--- config.mk ---
export PLATFORM = ihp-sg13g2
export DESIGN_NAME = screen_arbiter
export DESIGN_NICKNAME = d
export VERILOG_FILES = /design/src/rtl/screen_arbiter.sv
export SDC_FILE = /design/constraint.sdc
export NUM_CORES = 1
export LEC_CHECK = 0
export BUFFER_PORTS_ARGS = -buffer_cell sg13g2_buf_2
export CAP_MARGIN = 20
export CORE_MARGIN = 30
export CORE_UTILIZATION = 36
export CTS_CLUSTER_SIZE = 7
export DETAILED_ROUTE_END_ITERATION = 8
export HOLD_SLACK_MARGIN = 0.06
export PLACE_DENSITY = 0.72
export SLEW_MARGIN = 20
export SYNTH_ARGS = -nofsm -noshare
export SYNTH_HDL_FRONTEND = slang
export SYNTH_SLANG_ARGS = --single-unit
--- constraint.sdc ---
create_clock -name clk -period 2.4 [get_ports clk]
set_input_delay 0.12 -clock clk [delete_from_list [all_inputs] [get_ports clk]]
set_output_delay 0.12 -clock clk [all_outputs]
set_load 0.02 [all_outputs]
--- src/rtl/screen_arbiter.sv ---
// Arbiter sharing one single-port screen RAM between the CPU data port and the
// VGA pixel fetcher. Each access has a fixed 3-cycle latency, and the next grant overlaps the access in flight.
module screen_arbiter #(
   parameter int ADDR_WIDTH   = 13,
   parameter int DATA_WIDTH   = 16,
   parameter int VGA_PRIORITY = 1
) (
   input  logic                  clk,
   input  logic                  reset,
   input  logic                  cpu_req,
   input  logic                  cpu_write,
   input  logic [ADDR_WIDTH-1:0] cpu_address,
   input  logic [DATA_WIDTH-1:0] cpu_wdata,
   output logic [DATA_WIDTH-1:0] cpu_rdata,
   output logic                  cpu_ack,
   output logic                  cpu_busy,
   input  logic                  vga_req,
   input  logic [ADDR_WIDTH-1:0] vga_address,
   output logic [DATA_WIDTH-1:0] vga_rdata,
   output logic                  vga_ack,
   output logic [ADDR_WIDTH-1:0] ram_address,
   output logic [DATA_WIDTH-1:0] ram_wdata,
   output logic                  ram_wren,
   input  logic [DATA_WIDTH-1:0] ram_rdata
);

   typedef enum logic [1:0] {
      S_IDLE    = 2'd0,
      S_ISSUE   = 2'd1,
      S_CAPTURE = 2'd2
   } state_t;

   typedef enum logic [1:0] {
      OWN_NONE = 2'd0,
      OWN_CPU  = 2'd1,
      OWN_VGA  = 2'd2
   } owner_t;

   state_t                state_q, state_d;
   owner_t                owner_q, owner_d;
   logic                  last_vga_q, last_vga_d;
   logic                  wr_q, wr_d;
   logic [ADDR_WIDTH-1:0] ram_address_q, ram_address_d;
   logic [DATA_WIDTH-1:0] ram_wdata_q, ram_wdata_d;
   logic                  ram_wren_q, ram_wren_d;
   logic [DATA_WIDTH-1:0] cpu_rdata_q, cpu_rdata_d;
   logic [DATA_WIDTH-1:0] vga_rdata_q, vga_rdata_d;
   logic                  cpu_ack_q, cpu_ack_d;
   logic                  vga_ack_q, vga_ack_d;

   logic cpu_elig_s, vga_elig_s;
   logic grant_cpu_s, grant_vga_s;

   // Winner selection; the owner of the access in flight sits out its own CAPTURE slot.
   always_comb begin
      cpu_elig_s  = cpu_req & ~((state_q == S_CAPTURE) && (owner_q == OWN_CPU));
      vga_elig_s  = vga_req & ~((state_q == S_CAPTURE) && (owner_q == OWN_VGA));
      grant_cpu_s = 1'b0;
      grant_vga_s = 1'b0;
      if (cpu_elig_s && vga_elig_s) begin
         if (VGA_PRIORITY != 0) begin
            grant_vga_s = 1'b1;
         end else if (last_vga_q) begin
            grant_cpu_s = 1'b1;
         end else begin
            grant_vga_s = 1'b1;
         end
      end else begin
         grant_cpu_s = cpu_elig_s;
         grant_vga_s = vga_elig_s;
      end
   end

   // Next-state logic: issue on grant, capture read data and pulse the owner's ack.
   always_comb begin
      state_d       = state_q;
      owner_d       = owner_q;
      last_vga_d    = last_vga_q;
      wr_d          = wr_q;
      ram_address_d = ram_address_q;
      ram_wdata_d   = ram_wdata_q;
      ram_wren_d    = 1'b0;
      cpu_rdata_d   = cpu_rdata_q;
      vga_rdata_d   = vga_rdata_q;
      cpu_ack_d     = 1'b0;
      vga_ack_d     = 1'b0;
      case (state_q)
         S_IDLE, S_CAPTURE: begin
            if (state_q == S_CAPTURE) begin
               if (owner_q == OWN_CPU) begin
                  cpu_ack_d = 1'b1;
                  if (!wr_q) begin
                     cpu_rdata_d = ram_rdata;
                  end else begin
                     cpu_rdata_d = cpu_rdata_q;
                  end
               end else if (owner_q == OWN_VGA) begin
                  vga_ack_d   = 1'b1;
                  vga_rdata_d = ram_rdata;
               end else begin
                  cpu_ack_d = 1'b0;
               end
            end else begin
               cpu_ack_d = 1'b0;
            end
            if (grant_cpu_s) begin
               state_d       = S_ISSUE;
               owner_d       = OWN_CPU;
               last_vga_d    = 1'b0;
               wr_d          = cpu_write;
               ram_address_d = cpu_address;
               ram_wdata_d   = cpu_wdata;
               ram_wren_d    = cpu_write;
            end else if (grant_vga_s) begin
               state_d       = S_ISSUE;
               owner_d       = OWN_VGA;
               last_vga_d    = 1'b1;
               wr_d          = 1'b0;
               ram_address_d = vga_address;
            end else begin
               state_d = S_IDLE;
            end
         end
         S_ISSUE: begin
            state_d = S_CAPTURE;
         end
         default: begin
            state_d = S_IDLE;
         end
      endcase
   end

   // State and output registers.
   always_ff @(posedge clk or posedge reset) begin
      if (reset) begin
         state_q       <= S_IDLE;
         owner_q       <= OWN_NONE;
         last_vga_q    <= 1'b1;
         wr_q          <= 1'b0;
         ram_address_q <= {ADDR_WIDTH{1'b0}};
         ram_wdata_q   <= {DATA_WIDTH{1'b0}};
         ram_wren_q    <= 1'b0;
         cpu_rdata_q   <= {DATA_WIDTH{1'b0}};
         vga_rdata_q   <= {DATA_WIDTH{1'b0}};
         cpu_ack_q     <= 1'b0;
         vga_ack_q     <= 1'b0;
      end else begin
         state_q       <= state_d;
         owner_q       <= owner_d;
         last_vga_q    <= last_vga_d;
         wr_q          <= wr_d;
         ram_address_q <= ram_address_d;
         ram_wdata_q   <= ram_wdata_d;
         ram_wren_q    <= ram_wren_d;
         cpu_rdata_q   <= cpu_rdata_d;
         vga_rdata_q   <= vga_rdata_d;
         cpu_ack_q     <= cpu_ack_d;
         vga_ack_q     <= vga_ack_d;
      end
   end

   assign ram_address = ram_address_q;
   assign ram_wdata   = ram_wdata_q;
   assign ram_wren    = ram_wren_q;
   assign cpu_rdata   = cpu_rdata_q;
   assign vga_rdata   = vga_rdata_q;
   assign cpu_ack     = cpu_ack_q;
   assign vga_ack     = vga_ack_q;
   assign cpu_busy    = cpu_req & ~cpu_ack_q;

endmodule

==> results of run 1 <==
-- final cells by class --
type	count	share of cell area (%)
inverters	7	0.612
flip-flops and latches	69	43.9
repair buffers	203	28.8
multi-input cells	100	20.8
clock inverters	11	0.777
clock buffers	17	5.09
-- path summary, 6_finish.rpt --
check                                       end  slack, ps       startpoint
worst max register to register   ram_address[8]        610       state_q[1]
max in group asynchronous         ram_wdata[15]       1710            reset
min in group asynchronous         ram_wdata[12]        130            reset
worst min register to register             wr_q        290             wr_q
worst max-delay path             ram_address[8]        610       state_q[1]
worst min-delay path            ram_address[12]         80  vga_address[12]
-- worst register-to-register path, stage delays in order (launching register included) --
cell	delay, ps
sg13g2_dfrbpq_1	250
sg13g2_nor2b_2	150
sg13g2_a221oi_1	100
sg13g2_nor2_2	180
sg13g2_buf_1	270
sg13g2_mux2_1	220
sg13g2_dlygate4sd3_1	390
sg13g2_mux2_1	120
-- report_power, final --
group	switching [mW]	internal [mW]
Combinational	0.703	0.764
Clock	0.314	0.515
Sequential	0.192	2.32
-- repair_timing --
item                                    4_1_cts  5_1_grt
hold buffers                                 46       11
endpoints found under the hold margin        58        7
endpoints found under the setup margin        0        0
-- state kept, by name (all words and copies together), names as in the netlist, 2 cells and up --
register,count
vga_rdata,16
cpu_rdata,16
ram_address,13
owner_q,2
state_q,2
ram_wdata,16
-- layout by cell type (no fill, tap or decap) --
cell type	instances
sg13g2_mux2_2	3
sg13g2_nand3_1	1
sg13g2_or3_1	1
sg13g2_buf_1	19
sg13g2_nor2b_2	2
sg13g2_and3_1	1
sg13g2_nor2b_1	3
sg13g2_nand2_1	2
sg13g2_buf_8	16
sg13g2_inv_4	1
sg13g2_mux2_1	71
sg13g2_and2_1	2
sg13g2_o21ai_1	4
sg13g2_nor2_1	4
sg13g2_nand3b_1	1
sg13g2_nor2_2	1
sg13g2_inv_1	15
sg13g2_buf_4	1
sg13g2_dlygate4sd3_1	57
sg13g2_inv_2	2
sg13g2_a221oi_1	2
sg13g2_dfrbpq_1	69
sg13g2_buf_2	127
sg13g2_a21oi_1	2
-- logic make-up (layout without fill, tap and decap cells) --
| kind of cell | after synthesis | count (layout) |
|---|---|---|
| muxes | 74 | 74 |
| DFF | 69 | 69 |
| and+or+nand+nor | 18 | 18 |
| buffers and inverters | 15 | 238 |
| AOI/OAI and AO/OA | 8 | 8 |
-- metal layers --
layer | GRT usage, % | part of all wire, %
Metal5 | 0 | 0
Metal2 | 13.8 | 57
Metal4 | 0 | 0.14
Metal3 | 8.75 | 43
-- through the flow --
stage / setup slack, ps / total power, mW / cell area, sq um
after floorplan: 868 / 3.35 / 5140
after global placement: 1020 / 3.92 / 6320
after detailed placement: 957 / 3.94 / 6320
after CTS: 624 / 4.85 / 7520
after global routing: 502 / 5.05 / 7700
final: 613 / 4.81 / 7700
==> run summary, run 1 <==
The flow ran to the end, but the final reports show violations. The final reports fail on max-fanout violations. STA classifies the critical path endpoint as a register. The chip width came out at 179 um. The longest individual stage delay on the worst path is 390 ps.

The max-fanout violation count is 1. Registers take 3380 sq um. After routing, the total negative slack on setup checks comes to 0 ps. The kind of start point of the critical path is a register. The overall global routing resource usage is 5.51%.

A synthesized cell averages 27.9 sq um. The power density relative to cell area came out at 624 nW/um^2. The maximum fanout along the worst path came out at 8. The number of DRC markers after the initial detailed-route iteration came out at 73. The leakage power of the design came out at 463 nW.

Entering global routing, the biggest net connects 17 pins. The data arrival time of the critical path is 2000 ps. The layout filler cell count is 715. The cell count after placement is 322.

The initial standard-cell utilization of the core came out at 36.8%. The y dimension of the die came out at 179 um. The worst hold-check slack is 82.5 ps.

The count of max-cap constraint violations is 0. The initial antenna violation count came out at 0. During placement, the flow inserted port buffers numbering 127. The library cell appearing most often on the critical path is sg13g2_mux2_1. The class of the most critical setup path is register to register. The area of the die is 32200 sq um. The total I/O pin count came out at 128. The number of antenna repair diodes came out at 0. In this run the number of H-tree levels came out at 4. The growth of design area from synthesis to finish came out at 49.9%. Of the synthesized area, sequential elements account for 65.8%. The iteration count of the initial detailed-routing pass is 4. The portion of the clock cycle consumed by the worst path in the final layout came out at 74.5%.

The number of cell instances on the worst register-to-register path came out at 7. The TritonCTS buffer count came out at 17. The maximum clock frequency is 559 MHz. The number of placement rows is 31. The routed length on Metal4 is 18 um.

The number of library cell types mapped by synthesis is 22. Post-CTS repair changed the size of 0 cells. In this run the tightest slew margin relative to its limit is 84.8%. The post-detailed-route via-to-cell ratio is 5.15.

The dominant combinational cell family by area after synthesis is multiplexers. Summed over all instances, the cell type with the most area after synthesis is sg13g2_dfrbpq_1. The total overflow left after global routing is 0. The total wire length is 13100 um.

The routed design could run at a clock period as short as 1790 ps. The final net count is 461. The commonest cells after synthesis are 71 x sg13g2_mux2_1, 69 x sg13g2_dfrbpq_1, 5 x sg13g2_buf_2.

The number of global-route vias before repair came out at 2388. In the routed design, unresolved DRC markers number 0. The simple logic cell fraction of the synthesized area came out at 3.35%. Summing the areas of all compound-gate instances in the mapped netlist gives 1.62% of the synthesized area. The slowest stage of the critical path is the sg13g2_dlygate4sd3_1 cell. The fraction of post-synthesis cell area in the top cell type by area came out at 65.8%. In this run the deepest clock path goes through 2 buffers. Setup repair after global routing left no endpoint under its margin. The multiplexer share of the synthesized area came out at 26.2%. The number of setup buffers added after CTS is 0. Clock-pin slew was measured on the worst setup and hold paths at 30 ps. The cell at the root of the clock tree is sg13g2_buf_4. The min-delay analysis places its worst path in the category input port to register. The number of standard cells in the layout, taps in and fillers out came out at 407. The number of warning messages in the yosys log is 1. Across all layers, the routed design uses 2097 vias. At the pin with the least slew margin, the transition time is 381 ps. The sum of Metal3 wire segment lengths after detailed routing is 5650 um.

The count of endpoints failing hold in the final timing report is 0. The first global-routing pass estimated 18500 um of wire. For this run, the share of the core covered by cells in the final layout is 55.2%.

The tap cell count came out at 0. The worst voltage drop across the vdd grid is 5.91 mV. The total routed wire length on the Metal2 layer came out at 7470 um. In this run, synthesis produced a sequential element count of 69. Data on the critical path is required at its endpoint by 2620 ps.

The area of the mapped netlist came out at 5140 sq um. Traced cell by cell, the critical path runs through nor2b_2 -> a221oi_1 -> nor2_2 -> buf_1 -> mux2_1 -> dlygate4sd3_1 -> mux2_1. TritonCTS built the clock tree. The count of buffering cells on the critical path with inverters included came out at 2. The worst hold path passes through 3 cells. The path length in cells of the critical path is 7. The core region area is 13900 sq um. The share of the synthesized netlist area taken by xor and xnor gates came out at 0%. The count of final setup violators came out at 0. The post-detailed-route wirelength per cell is 32.3 um.

The flip-flop cell with the highest count after synthesis is sg13g2_dfrbpq_1. The number of pins exceeding their max-slew limit in the final report is 0. The HPWL after detailed placement is 9960 um. The number of nets handed over by synthesis was 247. In the post-synthesis netlist, the biggest area contributors are sg13g2_dfrbpq_1 66%, sg13g2_mux2_1 25%, sg13g2_mux2_2 1.2%, sg13g2_buf_8 0.92%, sg13g2_buf_2 0.88%. In this run the remaining antenna-violating nets after routing total 0.

The clock latency on the worst-skew pair is 330 ps. After technology mapping, the gate count stands at 184. The most common cell in the synthesized netlist is sg13g2_mux2_1. In the final layout, the multi-input gates occupy 1600 sq um. The clock sink count is 69. Between clock sinks in the finished design, the worst skew comes to 4.68 ps.

The fraction of final layout cells with drive strength greater than 1 is 37.6%. The weighted congestion reported at the end of routability-driven placement came out at 0.578. The cell family contributing the most delay on the critical path is buffers and inverters.
No activity file was read; power rests on OpenSTA's default activity.
==> run 2: changes to the inputs <==
ABC_AREA = 1   (was not set)
PLACE_DENSITY = 0.71   (was 0.72)
clock period = 1.87 ns   (was 2.4 ns; I/O delays follow)
==> run 2 against run 1 <==
Against the previous run:
- the run still ends with max-fanout violations unresolved
- first-iteration DRC count is 14% higher
- non-clock buffer count grew 18
- worst hold slack better by 63 ps
- combinational power decreased by 3%
- synthesized cell count rose by 74%
- critical path depth up 4
- die area rose by 2.6%
- sequential power rose by 18%
- highest routed layer unchanged
- final area rose by 3.9%
- routed wire length is 7.9% higher
==> run summary, run 2 <==
For this design the total switching power over the nets is 1.43 mW. The number of cell instances on the worst register-to-register path is 11. The timing endpoint of the critical path is ram_address[4]. The level count of the clock H-tree came out at 4. The fraction of final layout cells with drive strength greater than 1 came out at 28.5%. The dominant combinational cell family by area after synthesis is simple AND/OR/NAND/NOR gates. Clock-pin slew was measured on the worst setup and hold paths at 30 ps. The DRC violations left is 0.

The wire length of the first global-routing pass came out at 21500 um. The clock tree from TritonCTS is done. The startpoint identified for the worst register-to-register timing path is state_q[0]. The area of the die is 33000 sq um. The number of placement rows came out at 32. The overall global routing resource usage is 5.88%. The number of DRC markers after the initial detailed-route iteration came out at 83. The core region area is 14700 sq um. The post-detailed-route via-to-cell ratio came out at 4.93.

The worst path uses 91.2% of the clock period. The initial standard-cell utilization of the core is 36.3%. The number of pins exceeding their max-slew limit in the final report came to 0. The congestion estimate from routability-driven global placement came to 0.575. The worst setup path is launched from a register.

The flow inserted 0 tap cells. Net switching is 26.3% of the power. The critical path starts at state_q[0]. The total vias in the final route came out at 2731. Yosys instantiated no cell more often than sg13g2_nand2_1.

The max-fanout violation count is 1. The transition time at the pin with the least slew margin came out at 340 ps. The longest clock path from root to sink contains 2 buffers. The final reports fail on max-fanout violations. The count of max-cap constraint violations came out at 0. The worst setup path is captured at a register. The clock latency on the worst-skew pair is 330 ps. The worst register-to-register path ends at ram_address[4]. In the synthesized netlist, the number of instances is 320. After detailed routing, the average wire length per cell comes to 25.6 um.

Of the total synthesized cell area, the portion taken by XOR and XNOR cells is 0%. By count the netlist is led by 116 x sg13g2_nand2_1, 69 x sg13g2_dfrbpq_1, 50 x sg13g2_o21ai_1. The total wire length came out at 14200 um.

For this run, the leading register cell type out of synthesis is sg13g2_dfrbpq_1. Between clock sinks in the finished design, the worst skew comes to 3.19 ps. The initial antenna violation count is 0. Synthesis produced a netlist with a net count of 383. The worst voltage drop across the vdd grid came out at 7.96 mV. The number of library cell types mapped by synthesis came out at 16.

The number of antenna repair diodes came out at 0. The TritonCTS buffer count is 17. The area growth from synthesis to layout is 50.0%.

At the end of the flow, the number of nets in the layout was 608. The simple logic cell fraction of the synthesized area came out at 19.9%. The number of global-route vias before repair came out at 2963. Setup repair after global routing left no endpoint under its margin. The compound-gate portion of the synthesized area came out at 8.94%.

The worst hold path belongs to the class input port to register. The flow ran to the end, but the final reports show violations. The chip width is 182 um. For this run, the number of Yosys warnings is 1. The tree is rooted in a sg13g2_buf_4. Registers are responsible for 54.4% of the overall power. The maximum fanout along the worst path is 8. The count of endpoints failing hold in the final timing report is 0. The required time of the worst setup path is 2080 ps. The clock sink count is 69. The cell-internal power came out at 4.02 mW. The sum of overflow across all layers after global routing is 0. Synthesis inferred 69 register bits.

Derived from the worst setup path, the maximum achievable clock frequency is 586 MHz. Sorting the synthesized cells by area gives the leading types as sg13g2_dfrbpq_1 63%, sg13g2_nand2_1 16%, sg13g2_o21ai_1 8.5%, sg13g2_inv_1 4.2%, sg13g2_nand3_1 2.4%. The count of final setup violators is 0. The minimum clock period after layout is 1710 ps. The iteration count of the initial detailed-routing pass is 4. The maximum number of pins on one net before global-route repair is 17. During placement, the flow inserted port buffers numbering 127. Final hold analysis gives a worst-case slack of 146 ps.

The HPWL after detailed placement is 10900 um. The leakage power of the design is 481 nW. The aggregate negative setup slack is 0 ps. In the layout the commonest cells are 131 x sg13g2_buf_2, 116 x sg13g2_nand2_1, 69 x sg13g2_dfrbpq_1. The power density relative to cell area came out at 682 nW/um^2.

The area of the mapped netlist came out at 5340 sq um. Cells fill 54.5% of the core in the end. Leaving out fill and tap cells, the most frequent cell in the layout is sg13g2_buf_2. The multiplexer share of the synthesized area came out at 0%. Data arrives at the worst endpoint at 1910 ps. The critical path is of the register to register type. The total I/O pin count is 128.

The worst reg-to-reg setup slack is 160 ps. The synthesized area per cell came out at 16.7 sq um. The sequential cell area fraction in the yosys report is 63.3%. The fraction of post-synthesis cell area in the top cell type by area came out at 63.3%. The portion of total power attributed to the clock network is 19.5%. The combinational power share came out at 26.0%. The y dimension of the die came out at 182 um.

The normalized max-slew margin came out at 86.4%. The synthesized design spends more area on one cell type than any other, namely sg13g2_dfrbpq_1. The count of nets left with antenna violations once routing finished came out at 0.
## run 2: cell count changes in the layout (fill, tap and decap cells not counted), sizes merged, moves of 3 or more
cell | previous run | this run
nor2b | 5 | 0
mux2 | 74 | 0
dlygate4sd3 | 57 | 60
buf | 163 | 178
inv | 18 | 55
nand3 | 1 | 14
nand2 | 2 | 120
o21ai | 4 | 50
## run 2: logic make-up (layout without fill, tap and decap cells)
logic type | after synthesis | count (layout)
AND/OR/NAND/NOR | 140 | 140
flip-flops | 69 | 69
buffers and inverters | 59 | 293
AO/OA/AOI/OAI | 52 | 52
## run 2: area by class of cell
cell class,instances,area [sq um]
Clock inverter,11,59.9
Clock buffer,17,392
Multi-Input combinational cell,192,1540
Fill cell,819,6680
Inverter,44,249
Timing Repair Buffer,221,2390
Sequential cell,69,3380
## run 2: metal layers
metal	vias to the layer above	wire length [um]	GRT usage, %
Metal5	-	0	0
Metal4	0	301	0.305
Metal3	28	6250	9.32
Metal2	1199	7620	14.5
Metal1	1504	-	-
## run 2: worst min-delay path by stage
stage	from	endpoint	slack, ps	depth (start not counted)
after floorplan	cpu_write	ram_wren	190	2
after global placement	state_q[1]	state_q[1]	270	1
after detailed placement	cpu_wdata[0]	ram_wdata[0]	270	3
after CTS	vga_req	owner_q[0]	160	4
after global routing	vga_req	owner_q[0]	150	4
final	vga_req	owner_q[0]	150	4
## run 2: worst max-delay path, cell delays in order (launching register included)
cell	delay, ps
sg13g2_dfrbpq_1	220
sg13g2_inv_2	60
sg13g2_nand2_2	40
sg13g2_nor2_2	50
sg13g2_nor2_2	80
sg13g2_buf_1	180
sg13g2_inv_1	80
sg13g2_a21oi_2	150
sg13g2_buf_1	200
sg13g2_nand2_1	90
sg13g2_dlygate4sd3_1	400
sg13g2_nand2_1	40
## run 2: through the flow
stage	cells	total power, mW	setup slack (ps)	area [sq um]
after floorplan	320	3.67	364	5340
after global placement	466	4.30	485	6570
after detailed placement	466	4.33	401	6570
after CTS	554	5.52	25.0	8000
after global routing	554	5.75	4.74	8010
final	554	5.46	165	8010
## run 2: timing repair
item,CTS,global route
hold buffers,60,0
setup buffers,0,0
hold endpoints to repair,64,0
gates resized for setup,0,3
setup endpoints to repair,0,8
## run 2: power groups by stage
stage | Combinational, mW | Sequential, mW | Clock (mW)
finish | 1.42 | 2.97 | 1.07
global route | 1.56 | 3.02 | 1.17
CTS | 1.44 | 2.98 | 1.10
detailed placement | 1.35 | 2.99 | 0
global placement | 1.32 | 2.98 | 0
floorplan | 0.403 | 3.27 | 0
==> run 3: changes to the inputs <==
CORE_ASPECT_RATIO = 1.4   (was not set)
PLACE_DENSITY = 0.6   (was 0.71)
==> run 3 against run 2 <==
Against the previous run:
- the run still ends with max-fanout violations unresolved
- count of clock-buffer cells in the layout is the same
- die area up 0.63%
- total power rose by 13%
- core utilization increased by 1.8 points
==> run summary, run 3 (same netlist as run 2, synthesis figures left out) <==
The endpoint kind of the worst setup timing path is a register. Setup violations remaining at the end of the flow were counted as 0. The initial antenna violation count was 0. The portion of the clock cycle consumed by the worst path in the final layout came out at 89.6%. The data arrival time of the critical path came out at 1850 ps.

TritonCTS built the clock tree. Once layout is complete, the cells apart from fillers number 550. The layout filler cell count came out at 783. The level count of the clock H-tree came out at 4. At the pin with the least slew margin, the transition time is 244 ps.

The minimum clock period after layout is 1670 ps. The power density relative to cell area is 748 nW/um^2. The number of buffers added for setup after CTS is 0. The worst-case setup slack after placement came out at 514 ps. The top cell types in the final layout, fill and taps aside, are 129 x sg13g2_buf_2, 116 x sg13g2_nand2_1, 69 x sg13g2_dfrbpq_1. The max-fanout violation count came to 1. The number of global-route vias before repair is 2949. The most common library cell in the layout ignoring fill and taps is sg13g2_buf_2. Global routing used 5.97% of the available tracks.

Between clock sinks in the finished design, the worst skew comes to 4.38 ps. The clock latency on the worst-skew pair is 290 ps. The number of DRC markers after the initial detailed-route iteration is 79. The post-detailed-route via-to-cell ratio came out at 5.10.

The maximum fanout along the worst path is 8. After detailed routing, the number of remaining DRC violations is 0. The maximum clock frequency is 597 MHz. The iteration count of the initial detailed-routing pass is 4. The final reports fail on max-fanout violations. The tap cell count is 0.

The worst-case IR drop observed on VDD is 31.5 mV. The total wire length came out at 14400 um. The post-detailed-route wirelength per cell is 26.3 um. The total power is 6.19 mW. The TritonCTS buffer count is 17. Setup repair after global routing left no endpoint under its margin. The cell count after placement is 469. The sum of overflow across all layers after global routing is 0. The required time of the worst setup path is 2040 ps. The number of pins exceeding their max-slew limit in the final report is 0. The worst setup slack after layout is 195 ps. The number of antenna repair diodes is 0.

The growth of design area from synthesis to finish came out at 54.9%. The clock transition at the registers of the reported paths came out at 30 ps. The fraction of the core area covered by cells at the end of the flow came out at 56.3%. The tree is rooted in a sg13g2_buf_8. The core region area came out at 14700 sq um. The normalized max-slew margin is 90.3%. The leakage power of the design is 476 nW.

The count of input and output buffers is 127. The HPWL after detailed placement is 11200 um. The clock sink count is 69.

The chip width came out at 163 um. The count of endpoints failing hold in the final timing report is 0. For this configuration, the core starts out at a cell density of 36.3%. The wire length of the first global-routing pass is 21300 um. The kind of start point of the critical path is a register.

The residual antenna-violating net count after detailed routing came out at 0. The run finished, with violations left. The tightest min-delay check is of the input port to register type. The clock passes through at most 2 buffers. Routability-driven placement finished with a final weighted congestion of 0.548. The y dimension of the die is 204 um. The final net count is 604. The fraction of final layout cells with drive strength greater than 1 came out at 28.4%.

For this design the top-level I/O count stands at 128. The maximum number of pins on one net before global-route repair came out at 17. The die covers 33200 sq um. The total vias in the final route came out at 2804. Adding up every negative setup slack in the final design gives 0 ps. The class of the most critical setup path is register to register. The number of placement rows is 38.

Max-cap violations in this run came to 0.
## run 3: changes by cell type in the layout (fill, tap and decap cells not counted)
| cell | before | now |
|---|---|---|
| sg13g2_buf_16 | 0 | 16 |
| sg13g2_buf_4 | 1 | 0 |
| sg13g2_dlygate4sd3_1 | 60 | 53 |
| sg13g2_buf_8 | 16 | 1 |
| sg13g2_buf_2 | 131 | 129 |
| sg13g2_buf_1 | 30 | 35 |
## run 3: stage by stage
| stage | hold WS (ps) | area [sq um] |
|---|---|---|
| floorplan | 190 | 5340 |
| global placement | 268 | 6590 |
| global route | 88.3 | 8270 |
| detailed placement | 269 | 6590 |
| finish | 73.2 | 8270 |
| CTS | 60.1 | 8270 |
## run 3: path summary, 6_finish.rpt
kind                                 from              end  slack [ps]  cells past startpoint
setup reg to reg               state_q[1]   ram_address[0]         200                     12
hold reg to reg                state_q[1]       state_q[1]         280                      1
hold / removal             cpu_address[2]   ram_address[2]          70                      5
setup / recovery               state_q[1]   ram_address[0]         200                     12
max in group asynchronous           reset  ram_address[12]        1200                      4
min in group asynchronous           reset     vga_rdata[6]         140                      2
## run 3: worst max-delay path: stages (launching register included)
cell and delay, ps:
sg13g2_dfrbpq_1 200, sg13g2_inv_1 40, sg13g2_nor2_1 70, sg13g2_nand2_2 140
sg13g2_nand2_2 90, sg13g2_buf_2 140, sg13g2_nand2_2 110, sg13g2_buf_1 180
sg13g2_nand2_1 70, sg13g2_nand2_1 60, sg13g2_dlygate4sd3_1 380, sg13g2_nand2_1 40
sg13g2_nand2_1 40
## run 3: area by class of cell
class | instances | area, sq um | share of cell area (%)
clock inverters | 11 | 59.9 | 0.724
multi-input cells | 192 | 1540 | 18.6
clock buffers | 17 | 749 | 9.06
inverters | 44 | 249 | 3.01
repair buffers | 217 | 2290 | 27.7
flip-flops and latches | 69 | 3380 | 40.9
## run 3: routing by layer
layer	vias to the layer above	wire [um]	global-route usage (%)
Metal5	-	0	0
Metal4	0	133	0
Metal3	25	6200	9.33
Metal2	1283	8110	15.1
Metal1	1496	-	-
## run 3: timing repair
action | CTS | global route
endpoints found under the hold margin | 63 | 0
gates resized for setup | 0 | 1
endpoints found under the setup margin | 0 | 1
hold buffers | 53 | 0
## run 3: power by group
part	switching [mW]	internal, mW	total [mW]
registers	0.197	2.78	2.97
logic	0.824	0.571	1.39
clock network	0.522	1.30	1.82
